File: src/rtl/iir_coeff_bank_pkg.sv
// Shared IIR definitions: default tap count and coefficient width, the coefficient
// bank FSM state type, and the b[t] bit-slice helper used by the packed bus.
package iir_coeff_bank_pkg;

  localparam int unsigned IIR_N           = 4;
  localparam int unsigned IIR_COEFF_WIDTH = 16;

  typedef enum logic {
    ST_IDLE,
    ST_ARMED
  } iir_bank_state_t;

  // LSB position of b[t] within the packed coefficient bus.
  function automatic int unsigned iir_b_lsb(input int unsigned t, input int unsigned width);
    return t * width;
  endfunction

endpackage

File: src/rtl/iir_coeff_bank.sv
// Double-buffered b-coefficient bank: host writes go to a shadow bank, which is copied
// atomically to the active bank on a sample strobe. Optional readback: IIR_COEFF_READBACK_EN.
module iir_coeff_bank
  import iir_coeff_bank_pkg::*;
#(
  parameter int unsigned N           = IIR_N,
  parameter int unsigned COEFF_WIDTH = IIR_COEFF_WIDTH,
  parameter int unsigned ADDR_WIDTH  = 2
) (
  input  logic                     clk,
  input  logic                     rst,
  input  logic                     wr_valid,
  output logic                     wr_ready,
  input  logic [ADDR_WIDTH-1:0]    wr_addr,
  input  logic [COEFF_WIDTH-1:0]   wr_data,
  input  logic                     commit,
  input  logic                     abort,
  input  logic                     sample_en,
  output logic [COEFF_WIDTH*N-1:0] packed_b_coeffs,
  output logic                     armed,
  output logic                     swap_done,
`ifdef IIR_COEFF_READBACK_EN
  input  logic [ADDR_WIDTH-1:0]    rd_addr,
  output logic [COEFF_WIDTH-1:0]   rd_data,
`endif
  output logic                     err
);

  localparam logic [ADDR_WIDTH:0] LP_N = (ADDR_WIDTH + 1)'(N);

  iir_bank_state_t            r_state;
  logic                       r_armed;
  logic                       r_swap_done;
  logic                       r_err;
  logic                       w_wr_fire;
  logic                       w_wr_in_range;
  logic                       w_swap;
  logic [COEFF_WIDTH*N-1:0]   w_shadow_flat;

  assign wr_ready      = (r_state == ST_IDLE);
  assign w_wr_fire     = wr_valid & wr_ready;
  assign w_wr_in_range = ({1'b0, wr_addr} < LP_N);
  // abort outranks a coincident sample strobe
  assign w_swap        = (r_state == ST_ARMED) & sample_en & ~abort;

  assign armed     = r_armed;
  assign swap_done = r_swap_done;
  assign err       = r_err;

  always_ff @(posedge clk or posedge rst) begin
    if (rst) begin
      r_state     <= ST_IDLE;
      r_armed     <= 1'b0;
      r_swap_done <= 1'b0;
      r_err       <= 1'b0;
    end else begin
      r_swap_done <= 1'b0;
      r_err       <= 1'b0;
      case (r_state)
        ST_IDLE: begin
          r_err <= w_wr_fire & ~w_wr_in_range;
          if (commit) begin
            r_state <= ST_ARMED;
            r_armed <= 1'b1;
          end
        end
        ST_ARMED: begin
          r_err <= commit;
          if (abort) begin
            r_state <= ST_IDLE;
            r_armed <= 1'b0;
          end else if (sample_en) begin
            r_state     <= ST_IDLE;
            r_armed     <= 1'b0;
            r_swap_done <= 1'b1;
          end
        end
        default: begin
          r_state <= ST_IDLE;
          r_armed <= 1'b0;
        end
      endcase
    end
  end

  for (genvar t = 0; t < N; t++) begin : g_tap
    logic [COEFF_WIDTH-1:0] r_shadow;
    logic [COEFF_WIDTH-1:0] r_active;

    always_ff @(posedge clk or posedge rst) begin
      if (rst) begin
        r_shadow <= '0;
        r_active <= '0;
      end else begin
        if (w_wr_fire && w_wr_in_range && (wr_addr == ADDR_WIDTH'(t)))
          r_shadow <= wr_data;
        if (w_swap)
          r_active <= r_shadow;
      end
    end

    assign w_shadow_flat[iir_b_lsb(t, COEFF_WIDTH) +: COEFF_WIDTH]   = r_shadow;
    assign packed_b_coeffs[iir_b_lsb(t, COEFF_WIDTH) +: COEFF_WIDTH] = r_active;
  end

`ifdef IIR_COEFF_READBACK_EN
  logic [COEFF_WIDTH-1:0] r_rd_data;

  always_ff @(posedge clk or posedge rst) begin
    if (rst)
      r_rd_data <= '0;
    else if ({1'b0, rd_addr} < LP_N)
      r_rd_data <= w_shadow_flat[32'(rd_addr) * COEFF_WIDTH +: COEFF_WIDTH];
    else
      r_rd_data <= '0;
  end

  assign rd_data = r_rd_data;
`endif

endmodule
File: config.mk
export PLATFORM = asap7
export DESIGN_NAME = iir_coeff_bank
export DESIGN_NICKNAME = d
export VERILOG_FILES = /design/src/rtl/iir_coeff_bank_pkg.sv /design/src/rtl/iir_coeff_bank.sv
export SDC_FILE = /design/constraint.sdc
export NUM_CORES = 1
export LEC_CHECK = 0
export BUFFER_PORTS_ARGS = -buffer_cell BUFx2_ASAP7_75t_R
export CELL_PAD_IN_SITES_DETAIL_PLACEMENT = 0
export CELL_PAD_IN_SITES_GLOBAL_PLACEMENT = 1
export CORE_MARGIN = 1.5
export CORE_UTILIZATION = 47
export CORNER = BC
export CTS_CLUSTER_SIZE = 40
export DETAILED_ROUTE_END_ITERATION = 6
export PLACE_DENSITY_LB_ADDON = 0.1
export SETUP_SLACK_MARGIN = 2.0
export SLEW_MARGIN = 25
export SYNTH_ARGS = -nofsm -noshare
export SYNTH_HDL_FRONTEND = slang
export SYNTH_SLANG_ARGS = --single-unit
File: constraint.sdc
# times in ps, capacitances in fF
create_clock -name clk -period 325 [get_ports clk]
set_input_delay 16.25 -clock clk [delete_from_list [all_inputs] [get_ports clk]]
set_output_delay 16.25 -clock clk [all_outputs]
set_load 2 [all_outputs]
==> metrics.md <==
| Metric | Value |
|---|---|
| Max Fclk | `around 4500 MHz` |
| Wirelength, routed | `just under 2 mm` |
| Critical path fanouts, max | `23` |
| PortBufs | `91` |
| Pin count of the biggest net entering global routing | `67` |
| First-pass GRT wire length | `~3.2 mm` |
| CP Launch Type | `register` |
| Status | `completed` |
| Drt wl/cell | `around 2.1 um` |
| Min cycle time layout | `220 ps` |
| Final net count | `851` |
| Final period utilization | `67.7%` |
| Core Area | `around 180 um^2` |
| Root Buffer | `BUFx4` |
| Post-synth top area share | `a little under three fifths` |
| Worst slew margin | `about 51%` |
| Skew final | `between 2 and 3 ps` |
| CTS tree | `built` |
| Drc violations | `0` |
| Multi-input gate area | `approximately 29 um^2` |
| Synthesis-to-finish area growth | `23.6%` |
| Row count | `50` |
| CTS Buf Count | `17` |
| Share of layout cells above drive strength 1 | `between 30% and 40%` |
| Placed wire-length estimate | `around 1.3 mm` |
| CTS Buffer Depth | `2` |
| Arr. time, crit path | `265 ps` |
| Via density per instance | `around 6.7` |
| Clock transition at path regs | `11 ps` |
| Avg Cell Area, Syn | `between 0.15 and 0.2 um^2` |
| Final Hold Fails | `0` |
| Clk Latency, worst-skew pair | `between 60 and 70 ps` |
| Die width | `16.7 um` |
| Total negative setup slack | `0 ps` |
| Sequential area share after synthesis | `56.5%` |
| Most frequent cells in the layout | `146 x BUFx2, 132 x DFFASRHQNx1, 132 x TIEHIx1, 120 x INVx1` |
| Vias | `about 6300` |
| Max Slew Vio Count | `0` |
| H-tree levels | `4` |
| R2R cell count | `3` |
| Measured slew at the worst slew-check pin | `about 160 ps` |
| Main synth FF type | `DFFASRHQNx1` |
| RSZ-0062 raised after global routing | `no` |
| Fill cell count | `1001` |
| Mapped Cells | `between 500 and 600` |
| Antenna cells | `0` |
| Setup CP Type | `register to register` |
| Vias in the first global route | `~5800` |
| Mapped Area | `slightly below 90 um^2` |
| Routability Congestion | `~0.54` |
| Leak | `0.0508 uW` |
| Cts hold-fix bufs | `between 40 and 50` |
| Crit path cell chain | `OR3x2 > BUFx3 > AOI21x1` |
| Total of max-cap violations | `0` |
| Req. time, crit path | `~370 ps` |
| Post-cts repair resize count | `0` |
| Sequential Area | `roughly 50 um^2` |
| Endpoint class of the critical path | `register` |
| Asr flop ratio synth | `between 90% and 100%` |
| CP max stage cell | `DFFASRHQNx1` |
| Max stage delay on crit path | `approximately 68 ps` |
| HP Class | `input port to register` |
| PnR Total Power | `about 2100 uW` |
| Area leader, netlist | `DFFASRHQNx1` |
| Initial DRC Count | `94` |
| Netlist cell types | `24` |
| Yosys warnings | `1` |
| Commonest non-fill, non-tap cell in the layout | `BUFx2` |
| Aggregate global-route resource usage | `under 10%` |
| PwrDens | `19600 nW/um^2` |
| Total gr overflow | `0` |
| Ports | `92` |
| Clock sinks | `~130` |
| Initial Utilization | `approximately half` |
| Worst VDD drop | `about 5.5 mV` |
| Most area-consuming cells after synthesis | `DFFASRHQNx1 57%, AOI21x1 8.4%, AND4x1 7.4%, OA21x2 7.4%, INVx1 6.0%` |
| Hold depth | `4` |
| Die Y | `16.7 um` |
| FF+latch count, synth | `around 130` |
| Die area | `between 200 and 300 um^2` |
| Detailed Routing Iterations Pass 1 | `4` |
| Setup Buffers After CTS | `0` |
| Detail Route Antenna Nets | `0` |
| Final setup viols | `0` |
[flip-flops by register name, summed over array words and instances (netlist names)]
signal	flops
g_tap.r_active	64
g_tap.r_shadow	64
armed	1
err	1
r_state	1
swap_done	1
[layout make-up]
cell class              instances  share of cell area [%]
flip-flops and latches        132                    45.7
multi-input cells             269                    26.1
repair buffers                152                    10.4
tie cells                     132                    5.28
inverters                     123                    4.98
clock buffers                  26                    4.40
well taps                     100                    2.67
clock inverters                 6                   0.426
[per-stage QoR]
stage / cells / setup slack, ps / hold WS (ps) / util [%] / instance area (um^2)
final: 940 / 105 / 1.90 / 59.3 / 109
after global routing: 940 / 101 / 0.135 / 59.3 / 109
after CTS: 934 / 109 / 0.0116 / 59.1 / 109
after detailed placement: 856 / 113 / 31.4 / 54.4 / 100
after global placement: 856 / 118 / 31.4 / 54.4 / 100
after floorplan: 702 / 62.9 / 17.7 / - / 94.3
[report_power, final]
group / internal (uW) / total [uW] / switching, uW / leakage, uW
combinational: 257 / 526 / 270 / 0.0297
sequential: 822 / 953 / 131 / 0.0163
clock: 414 / 660 / 246 / 0.00481
total: 1490 / 2140 / 647 / 0.0508
[final timing paths]
check / from / end / slack [ps]
worst min register to register: g_tap[0].r_active[7]$_DFFE_PP0P_ / g_tap[0].r_active[7]$_DFFE_PP0P_ / 39
worst max-delay path: r_state$_DFF_PP0_ / g_tap[1].r_active[15]$_DFFE_PP0P_ / 105
worst min-delay path: wr_data[13] / g_tap[0].r_shadow[13]$_DFFE_PP0P_ / 2
min in group asynchronous: rst / err$_DFF_PP0_ / 10
worst max register to register: r_state$_DFF_PP0_ / g_tap[1].r_active[15]$_DFFE_PP0P_ / 105
max in group asynchronous: rst / g_tap[3].r_shadow[0]$_DFFE_PP0P_ / 218
[synth_stat cells (all sizes together), types with 2 or more instances]
| library cell | count |
|---|---|
| AND4 | 65 |
| AOI21 | 64 |
| BUF | 46 |
| DFFASRHQN | 132 |
| INV | 123 |
| NOR2 | 2 |
| OA21 | 64 |
| OAI21 | 17 |
| OR2 | 2 |
| OR3 | 35 |
| OR4 | 16 |
[metal layers]
layer,track usage (%),wire [um]
M2,20.1,706
M3,17.7,1000
M4,2.17,191
M5,2.80,69
M6,0,0
M7,0,0
[cells by family (layout without fill, tap and decap cells)]
family | after synthesis | after routing | share of synthesized area (%)
buffers and inverters | 169 | 307 | 11.2
AO/OA/AOI/OAI | 146 | 146 | 18.2
flip-flops | 132 | 132 | 56.5
AND/OR/NAND/NOR | 123 | 123 | 14.0
other | 1 | 132 | 0.0494
[critical path: cells and delay by family (launching register included)]
family	cells	cell delay [ps]
AND/OR/NAND/NOR	1	59
buffers and inverters	1	41
flip-flops	1	68
AO/OA/AOI/OAI	1	17
Note: power is estimated with default switching activity, not from simulation.
